===== src/rtl/cache_ctr_regs.sv =====
// Data-cache control/status registers: IO region table, global enable and
// a small command sequencer that issues init/wb/clear to the cache controller.

`ifndef CACHE_CTR_CMD_NOP
`define CACHE_CTR_CMD_NOP   3'd0
`endif
`ifndef CACHE_CTR_CMD_INIT
`define CACHE_CTR_CMD_INIT  3'd1
`endif
`ifndef CACHE_CTR_CMD_CLEAR
`define CACHE_CTR_CMD_CLEAR 3'd2
`endif
`ifndef CACHE_CTR_CMD_WB
`define CACHE_CTR_CMD_WB    3'd3
`endif

module cache_ctr_region #(
  parameter int BW = 22
) (
  input  logic          valid,
  input  logic [BW-1:0] low,
  input  logic [BW-1:0] high,
  input  logic [BW-1:0] addr,
  output logic          hit
);
  // An inverted range (low > high) can never satisfy both bounds.
  assign hit = valid && (addr >= low) && (addr <= high);
endmodule

module cache_ctr_regs #(
  parameter int REGION_NUM   = 4,
  parameter int GRAN_BITS    = 10,
  parameter bit IO_MSB_FORCE = 1'b1
) (
  input  logic        clk,
  input  logic        rest,
  input  logic [31:0] s0_address,
  input  logic [3:0]  s0_byteEnable,
  input  logic        s0_read,
  output logic [31:0] s0_readData,
  input  logic        s0_write,
  input  logic [31:0] s0_writeData,
  output logic        s0_waitRequest,
  output logic        s0_readDataValid,
  input  logic [31:0] address,
  output logic        isIOAddrBlock,
  output logic        isEnableCache,
  output logic [2:0]  cmd,
  input  logic        cmd_ready
);
  localparam int AW = $clog2(8 + 8*REGION_NUM);
  localparam int NW = AW - 2;
  localparam int BW = 32 - GRAN_BITS;

  localparam logic [2:0] CMD_NOP   = `CACHE_CTR_CMD_NOP;
  localparam logic [2:0] CMD_INIT  = `CACHE_CTR_CMD_INIT;
  localparam logic [2:0] CMD_CLEAR = `CACHE_CTR_CMD_CLEAR;
  localparam logic [2:0] CMD_WB    = `CACHE_CTR_CMD_WB;

  typedef enum logic {ST_WAIT, ST_IDLE} state_t;

  state_t                         state;
  logic                           en, pend_wb, pend_clr, done;
  logic [REGION_NUM-1:0]          rvalid;
  logic [REGION_NUM-1:0][BW-1:0]  low_bnd, high_bnd;
  logic [REGION_NUM-1:0]          hit;
  logic [NW-1:0]                  widx;
  logic [31:0]                    rdata;
  logic                           ctrl_wr, stat_wr;
  logic                           wb_set, clr_set, take_wb, take_clr, done_set;
  logic                           unused_ok;

  assign widx    = s0_address[AW-1:2];
  assign ctrl_wr = s0_write && (widx == NW'(0));
  assign stat_wr = s0_write && (widx == NW'(1));

  assign wb_set   = ctrl_wr && s0_writeData[17];
  // Dropping EN invalidates the cache contents, so it implies a clear.
  assign clr_set  = ctrl_wr && (s0_writeData[18] || (en && !s0_writeData[16]));
  assign take_wb  = (state == ST_IDLE) && pend_wb;
  assign take_clr = (state == ST_IDLE) && !pend_wb && pend_clr;
  assign done_set = (state == ST_WAIT) && cmd_ready;

  assign s0_waitRequest = 1'b0;
  assign isEnableCache  = en;

  genvar g;
  generate
    for (g = 0; g < REGION_NUM; g++) begin : g_rgn
      cache_ctr_region #(.BW(BW)) u_rgn (
        .valid (rvalid[g]),
        .low   (low_bnd[g]),
        .high  (high_bnd[g]),
        .addr  (address[31:GRAN_BITS]),
        .hit   (hit[g])
      );
    end
  endgenerate

  assign isIOAddrBlock = (IO_MSB_FORCE && address[31]) || (|hit);

  always_comb begin
    rdata = '0;
    if (widx == NW'(0))
      rdata[16] = en;
    else if (widx == NW'(1))
      rdata = {25'd0, cmd, pend_clr, pend_wb, done, (state != ST_IDLE)};
    for (int i = 0; i < REGION_NUM; i++) begin
      if (widx == NW'(2 + 2*i)) rdata = {low_bnd[i], {(GRAN_BITS-1){1'b0}}, rvalid[i]};
      if (widx == NW'(3 + 2*i)) rdata = {high_bnd[i], {GRAN_BITS{1'b0}}};
    end
  end

  always_ff @(posedge clk) begin
    if (rest) begin
      s0_readData      <= '0;
      s0_readDataValid <= 1'b0;
    end else begin
      s0_readDataValid <= s0_read;
      if (s0_read) s0_readData <= rdata;
    end
  end

  always_ff @(posedge clk) begin
    if (rest) begin
      rvalid   <= '0;
      low_bnd  <= '0;
      high_bnd <= '0;
    end else begin
      for (int i = 0; i < REGION_NUM; i++) begin
        if (s0_write && widx == NW'(2 + 2*i)) begin
          low_bnd[i] <= s0_writeData[31:GRAN_BITS];
          rvalid[i]  <= s0_writeData[0];
        end
        if (s0_write && widx == NW'(3 + 2*i))
          high_bnd[i] <= s0_writeData[31:GRAN_BITS];
      end
    end
  end

  // Request bits: a new request in the consume cycle survives (set wins).
  always_ff @(posedge clk) begin
    if (rest) begin
      state    <= ST_WAIT;
      cmd      <= CMD_INIT;
      en       <= 1'b1;
      pend_wb  <= 1'b0;
      pend_clr <= 1'b0;
      done     <= 1'b0;
    end else begin
      if (ctrl_wr) en <= s0_writeData[16];
      pend_wb  <= wb_set  || (pend_wb  && !take_wb);
      pend_clr <= clr_set || (pend_clr && !take_clr);
      done     <= done_set || (done && !(stat_wr && s0_writeData[1]));
      case (state)
        ST_IDLE: begin
          if (pend_wb) begin
            cmd   <= CMD_WB;
            state <= ST_WAIT;
          end else if (pend_clr) begin
            cmd   <= CMD_CLEAR;
            state <= ST_WAIT;
          end else begin
            cmd <= CMD_NOP;
          end
        end
        default: begin
          if (cmd_ready) begin
            cmd   <= CMD_NOP;
            state <= ST_IDLE;
          end
        end
      endcase
    end
  end

  assign unused_ok = ^{s0_byteEnable, s0_address, s0_writeData, address};
endmodule


===== config.mk =====
export PLATFORM = asap7
export DESIGN_NAME = cache_ctr_regs
export DESIGN_NICKNAME = d
export VERILOG_FILES = /design/src/rtl/cache_ctr_regs.sv
export SDC_FILE = /design/constraint.sdc
export NUM_CORES = 1
export LEC_CHECK = 0
export BUFFER_PORTS_ARGS = -buffer_cell BUFx2_ASAP7_75t_R
export CAP_MARGIN = 20
export CORE_UTILIZATION = 60
export CORNER = BC
export DETAILED_ROUTE_END_ITERATION = 16
export PLACE_DENSITY = 0.82
export SLEW_MARGIN = 30
export SYNTH_ARGS = -nofsm -noshare
export SYNTH_HDL_FRONTEND = slang
export SYNTH_SLANG_ARGS = --single-unit

===== constraint.sdc =====
# times in ps, capacitances in fF
create_clock -name clk -period 260 [get_ports clk]
set_clock_uncertainty 5 [all_clocks]
set_input_delay 13 -clock clk [delete_from_list [all_inputs] [get_ports clk]]
set_output_delay 13 -clock clk [all_outputs]
set_load 5 [all_outputs]

==> results.ini, run 1 <==
[pwr]
sequentialPowerShare = 0.427
swShare = 0.254
power_leakage_nw = 163
peakVddDrop_v = 0.00391
power_density_mw_per_mm2 = 13600
switchingPower_mw = 0.792
power_frac_comb = 0.180
p_int_mw = 2.33
power_frac_clock = 0.393

[clock_network]
clock_sinks = 216
cts_tree = done
cts_made_buffers = 26
clockBufferDepth = 3
root_buffer = BUFx4
clk_pin_slew_ps = 13
clock_latency_ps = 75
h-tree-depth = 1

[yosys]
ys_warn_count = 1
yosys.area_share.simple = 0.173
synth_async_sr_flop_share = 0
synth_adder_area_share = 0.0178
synth_cell_types = 42
seq_area_frac_synth = 0.328
yosys_most_used_dff = DFFHQNx1
synth_compound_area_frac = 0.339
synth_area_um2 = 192
synth_comb_area_leader = compound AO/OA/AOI/OAI gates
yosys_register_bits = 216
netlist_instances = 1430
synth-xor-area-share = 0.0696
syn_area_per_cell_um2 = 0.134

[drt]
drtAntennaViolNets = 0
via_per_inst = 8.69
wl_m3_mm = 2.57
drc_errors = 0
wl_per_cell_um = 2.77
dr_total_vias = 16600
wl_m4_um = 876
dr.pass1.iters = 6
drtIter0Drc = 606
drt-total-wl_mm = 5.29
drt-m2-wl_mm = 1.71

[setup_path]
path_common_cell = OA211x2
slowest_stage = DFFHQNx1
cp_cell_sequence = XOR2x2, OA211x2, OR3x1, AO221x1, MAJx2, OA211x2, OA221x2, OR5x1, BUFx3
crit_arrival_ps = 341
crit_path_end_kind = primary output
path_class = register to primary output
r2r_end = s0_readData[16]
critPathMaxFanout = 3
rrSetupSlack_ps = 79
timing.rr.start = low_bnd[72]
cp_data_required_time_ps = 242
slowest_delay_ps = 43
reg2reg_depth = 7
start_kind = register

[floorplan]
coreArea_um2 = 313
initial_utilization = 0.614
io_pins = 144
die_h_um = 19.9
dieArea_um2 = 395
row_count = 65
die_width_um = 19.9

[sta]
fin_ws_ps = -98.8
hold_viol = 0
slew_violations = 0
tns_ps = -98.8
period_share = 1.38
max_slew_margin = 0.637
tightestPinTransition_ps = 116
setup_viol = 1
max_freq_mhz = 2790
post-route-min-period_ps = 359
rsz0062_at_grt = true

[grt]
grt_max_degree = 41
gr-total-overflow = 0
grt_pass1_vias = 14400
grt_pass1_wl_mm = 7.84
grt_usage = 0.158

[hold_path]
holdPathStages = 5
hold_class = input pin to register
hold_path.startpoint = s0_writeData[21]
hold_path_end = high_bnd[77]

[placement]
io_buffers = 87
place_area_um2 = 212
gp_congestion = 0.629
place_inst = 1727
place_hpwl_mm = 3.74

[cells_and_area]
area_delta_synth_final_pct = 19.9
fin_nets = 1869
finish.utilization = 0.736
n_antenna_cell = 0
instances_no_fill = 1914
final_layout_size_suffix_gt1_frac = 0.577
fill_cells = 1543
stdcell_area_um2 = 230

[status]
violations = setup timing
status = finished with violations

[flow_run]
maxCapViolations = 0

[kinds of logic after synthesis]
group / count (synthesis)
DFF: 216
AOI/OAI and AO/OA: 520
xor gates and xnor gates: 83
and+or+nand+nor: 369
other: 1
buffers and inverters: 215
adders and majority gates: 26
[worst max-delay path: cells and delay by family, from the launching register on]
family                   cells  cell delay [ps]
AO/OA/AOI/OAI                4              101
XOR/XNOR                     1               22
adder cells (fa/ha/maj)      1               22
buffers and inverters        1               20
flip-flops                   1               43
AND/OR/NAND/NOR              2               56
[area by class of cell]
cell class              instances  area, um^2  area share
inverters                      80        3.51      0.0153
well taps                     130        3.79      0.0165
tie cells                       6       0.262     0.00114
repair buffers                436        36.9       0.160
multi-input cells             998         115       0.500
clock buffers                  47        7.57      0.0329
flip-flops and latches        216        63.0       0.274
clock inverters                 1      0.0729    0.000317
[placed cells by master (no fill, tap or decap), types with 35 or more instances in the layout]
cell type,count
OA211x2,263
BUFx2,228
DFFHQNx1,216
NAND2x1,194
BUFx3,178
INVx1,79
XOR2x2,69
OR2x2,50
AO22x1,40
OA22x2,39
AO21x1,38
AND2x2,36
AO221x1,35
[what timing repair did]
item,in CTS,in global routing
endpoints found under the hold margin,216,6
setup buffers,1,0
resized for setup,1,0
pin swaps,2,5
gates cloned,0,0
hold buffers,136,2
endpoints found under the setup margin,1,1
[sequential cells by signal, indices dropped and copies added, names as in the netlist]
register,flops
s0_readData,28
cmd,2
low_bnd,88
s0_readDataValid,1
rvalid,4
done,1
state,1
isEnableCache,1
pend_clr,1
pend_wb,1
high_bnd,88
[cells in the mapped netlist (all sizes together) (3+ instances only)]
cell type	count	area, um^2
AO22	40	5.25
AOI21	7	0.816
OR2	50	4.37
MAJ	26	3.41
NAND2	194	17.0
OA22	39	5.69
DFFHQN	216	63.0
OAI22	10	1.46
XOR2	71	11.4
XNOR2	12	1.94
AND2	36	3.15
AO222	3	0.525
NOR2	23	2.01
INV	80	3.50
OAI21	10	1.17
AND4	16	1.63
OA21	22	2.25
AOI221	3	0.612
NOR3	5	0.802
AO21	38	3.32
AO32	6	0.700
BUF	135	10.3
OA211	263	30.7
AO221	35	5.10
OR4	8	0.816
AND3	14	1.22
OR5	4	0.467
OR3	13	1.14
OA222	21	3.67
AND5	6	0.700
AOI211	3	0.525
AOI22	16	2.33
[worst max-delay path by stage]
stage | start | to
after floorplan | low_bnd[46] | isIOAddrBlock
after global placement | low_bnd[46] | isIOAddrBlock
final | low_bnd[46] | isIOAddrBlock
after CTS | low_bnd[46] | isIOAddrBlock
after detailed placement | low_bnd[46] | isIOAddrBlock
after global routing | low_bnd[46] | isIOAddrBlock
[routing by layer]
| layer | share of wire | global-route usage | vias to the layer above |
|---|---|---|---|
| M7 | 0 | 0 | - |
| M6 | 0.0019 | 0 | 0 |
| M5 | 0.025 | 0.0244 | 8 |
| M4 | 0.17 | 0.0427 | 158 |
| M3 | 0.48 | 0.325 | 1547 |
| M2 | 0.32 | 0.373 | 8975 |
| M1 | - | - | 5940 |
[stage by stage]
| step | total power [mW] | hold slack, ps | worst slack [ps] |
|---|---|---|---|
| floorplan | 1.75 | 11.6 | 0.0758 |
| global placement | 1.88 | 36.3 | -25.2 |
| detailed placement | 1.88 | 36.5 | -27.2 |
| CTS | 3.11 | 0.0739 | -101 |
| global route | 3.17 | 1.81 | -104 |
| finish | 3.12 | 3.13 | -98.8 |
[power groups by stage]
stage | clock network [mW] | logic [mW] | registers (mW)
detailed placement | 0 | 0.512 | 1.37
finish | 1.23 | 0.564 | 1.33
CTS | 1.22 | 0.556 | 1.33
global placement | 0 | 0.508 | 1.37
global route | 1.26 | 0.579 | 1.33
floorplan | 0 | 0.377 | 1.37
(Power assumes the default switching activity.)
==> inputs of run 2 (changes only) <==
Settings changed: CORE_ASPECT_RATIO set to 0.8, REMOVE_ABC_BUFFERS set to 1.
==> results.ini, run 2 (synthesis gave the netlist of run 1 again) <==
[status]
status = finished with violations
violations = setup timing

[sta]
slew_violations = 0  ; unchanged
post-route-min-period_ps = 352  ; -6.64 ps
period_share = 1.35  ; -0.0255
hold_viol = 0  ; unchanged
max_freq_mhz = 2840  ; +1.9%
max_slew_margin = 0.735  ; +0.0982
tightestPinTransition_ps = 84.8  ; -31.4 ps
fin_ws_ps = -92.1  ; +6.64 ps
rsz0062_at_grt = true
setup_viol = 1  ; unchanged

[grt]
gr-total-overflow = 0  ; unchanged
grt_pass1_wl_mm = 8.08  ; +3.1%
grt_max_degree = 53  ; +29%
grt_usage = 0.163  ; +0.00471
grt_pass1_vias = 14100  ; -1.6%

[cells_and_area]
top_regs = high_bnd (88), low_bnd (88), s0_readData (28)
fin_nets = 1853  ; -0.86%
area_delta_synth_final_pct = 18.4
n_antenna_cell = 0  ; unchanged
final_cell_mix = OA211x2 (263), BUFx2 (224), DFFHQNx1 (215)
layout_commonest_cell = OA211x2
finish.utilization = 0.728  ; -0.00746
register_area_um2 = 63.0  ; about the same
multiInputGateArea_um2 = 115  ; unchanged
final_layout_size_suffix_gt1_frac = 0.573  ; -0.00399
fill_cells = 1507  ; -2.3%

[setup_path]
worstSetupStartpoint = low_bnd[46]
slowest_stage = DFFHQNx1
cp_data_required_time_ps = 242  ; about the same
crit_path_end_kind = primary output
path_common_cell = OA211x2
timing.rr.start = low_bnd[45]
cp_cell_sequence = XOR2x2, OA211x2, OR3x1, AO221x1, MAJx2, OA211x2, OA221x2, OR5x1, BUFx3
worst-path-buf-inv = 1  ; unchanged
start_kind = register
path_delay_family = compound AO/OA/AOI/OAI gates
crit_arrival_ps = 334  ; -7 ps
slowest_delay_ps = 43  ; about the same
critPathMaxFanout = 3  ; unchanged
path_class = register to primary output

[drt]
via_per_inst = 8.91  ; +2.6%
drtIter0Drc = 587  ; -3.1%
dr_total_vias = 16800  ; +0.80%
drc_errors = 0  ; unchanged
drtAntennaViolNets = 0  ; unchanged
drt-total-wl_mm = 5.49  ; +3.7%
wl_per_cell_um = 2.92  ; +5.5%
dr.pass1.iters = 4  ; -2

[pwr]
sequentialPowerShare = 0.438  ; +0.011
power_density_mw_per_mm2 = 13400  ; -1.3%
power_mw = 3.05  ; -2.5%
power_frac_comb = 0.183  ; +0.003
power_frac_clock = 0.379  ; -0.014
peakVddDrop_v = 0.00492  ; +26%
power_leakage_nw = 160  ; -1.8%
swShare = 0.261  ; +0.00703
p_int_mw = 2.25  ; -3.4%
switchingPower_mw = 0.794  ; +0.20%

[placement]
place_hpwl_mm = 3.87  ; +3.5%
io_buffers = 87  ; unchanged
gp_congestion = 0.649  ; +3.3%

[clock_network]
h-tree-depth = 1  ; unchanged
clockBufferDepth = 3  ; unchanged
cts_tree = done
cts_made_buffers = 25  ; -3.8%
root_buffer = BUFx4
clock_sinks = 216  ; unchanged
clk_pin_slew_ps = 14  ; about the same
clock_latency_ps = 75  ; about the same

[floorplan]
die_h_um = 18.0  ; -9.5%
initial_utilization = 0.615  ; +0.00138
dieArea_um2 = 396  ; +0.11%
die_width_um = 22.0  ; +11%
row_count = 58  ; -11%
io_pins = 144  ; unchanged
coreArea_um2 = 312  ; -0.22%

[hold_path]
hold_class = input pin to register
hold_path.startpoint = s0_writeData[18]

[flow_run]
maxCapViolations = 0  ; unchanged

## run 2: changes by cell type in the layout (fill, tap and decap cells not counted), moves of 2 or more
cell / previous run / this run
BUFx4f: 10 / 5
BUFx12: 5 / 7
BUFx8: 24 / 22
BUFx2: 228 / 224
BUFx6f: 34 / 22
BUFx3: 178 / 180
## run 2: cell type report
cell class,instances,area share
clock inverters,2,0.00173
well taps,116,0.0149
inverters,80,0.0155
clock buffers,42,0.0296
multi-input cells,998,0.506
repair buffers,421,0.154
flip-flops and latches,216,0.277
tie cells,6,0.00115
## run 2: layer usage
metal  vias to the layer above  GRT usage  wire length [um]
M4                         143     0.0635              1080
M5                           0     0.0237               128
M3                        1744      0.306              2460
M1                        5905          -                 -
M6                           0          0                 0
M2                        8969      0.403              1830
M7                           -          0                 0
## run 2: repair_timing
item	4_1_cts	5_1_grt
setup buffers	5	0
hold buffers	129	4
endpoints found under the setup margin	1	1
gates resized for setup	2	0
pin swaps	8	5
endpoints found under the hold margin	215	15
## run 2: final timing paths
path	end	slack [ps]	cells past startpoint
min reg2reg	s0_readData[5]	43	2
max	isIOAddrBlock	-92	9
min	high_bnd[74]	3	5
max reg2reg	s0_readData[11]	78	7
## run 2: power groups by stage
stage | Sequential, mW | Combinational [mW] | Clock, mW
floorplan | 1.37 | 0.311 | 0
global placement | 1.37 | 0.502 | 0
detailed placement | 1.37 | 0.507 | 0
CTS | 1.33 | 0.548 | 1.14
global route | 1.33 | 0.573 | 1.18
finish | 1.33 | 0.558 | 1.15
## run 2: worst register-to-register path: cells and delay by family, from the launching register on
kind	cells	stage delay, ps
compound gates	4	90
flops	1	41
buf+inv	3	36
## run 2: stage by stage
stage,setup WS (ps),hold WS (ps),std cells,TNS (ps),instance area (um^2)
finish,-92.1,3.09,1881,-92.1,227
global route,-97.3,1.06,1881,-97.3,227
CTS,-88.2,0.0794,1877,-88.2,227
detailed placement,-17.3,36.8,1699,-17.3,210
global placement,-15.0,36.5,1699,-15.0,210
floorplan,-84.1,4.68,1300,-14723,182
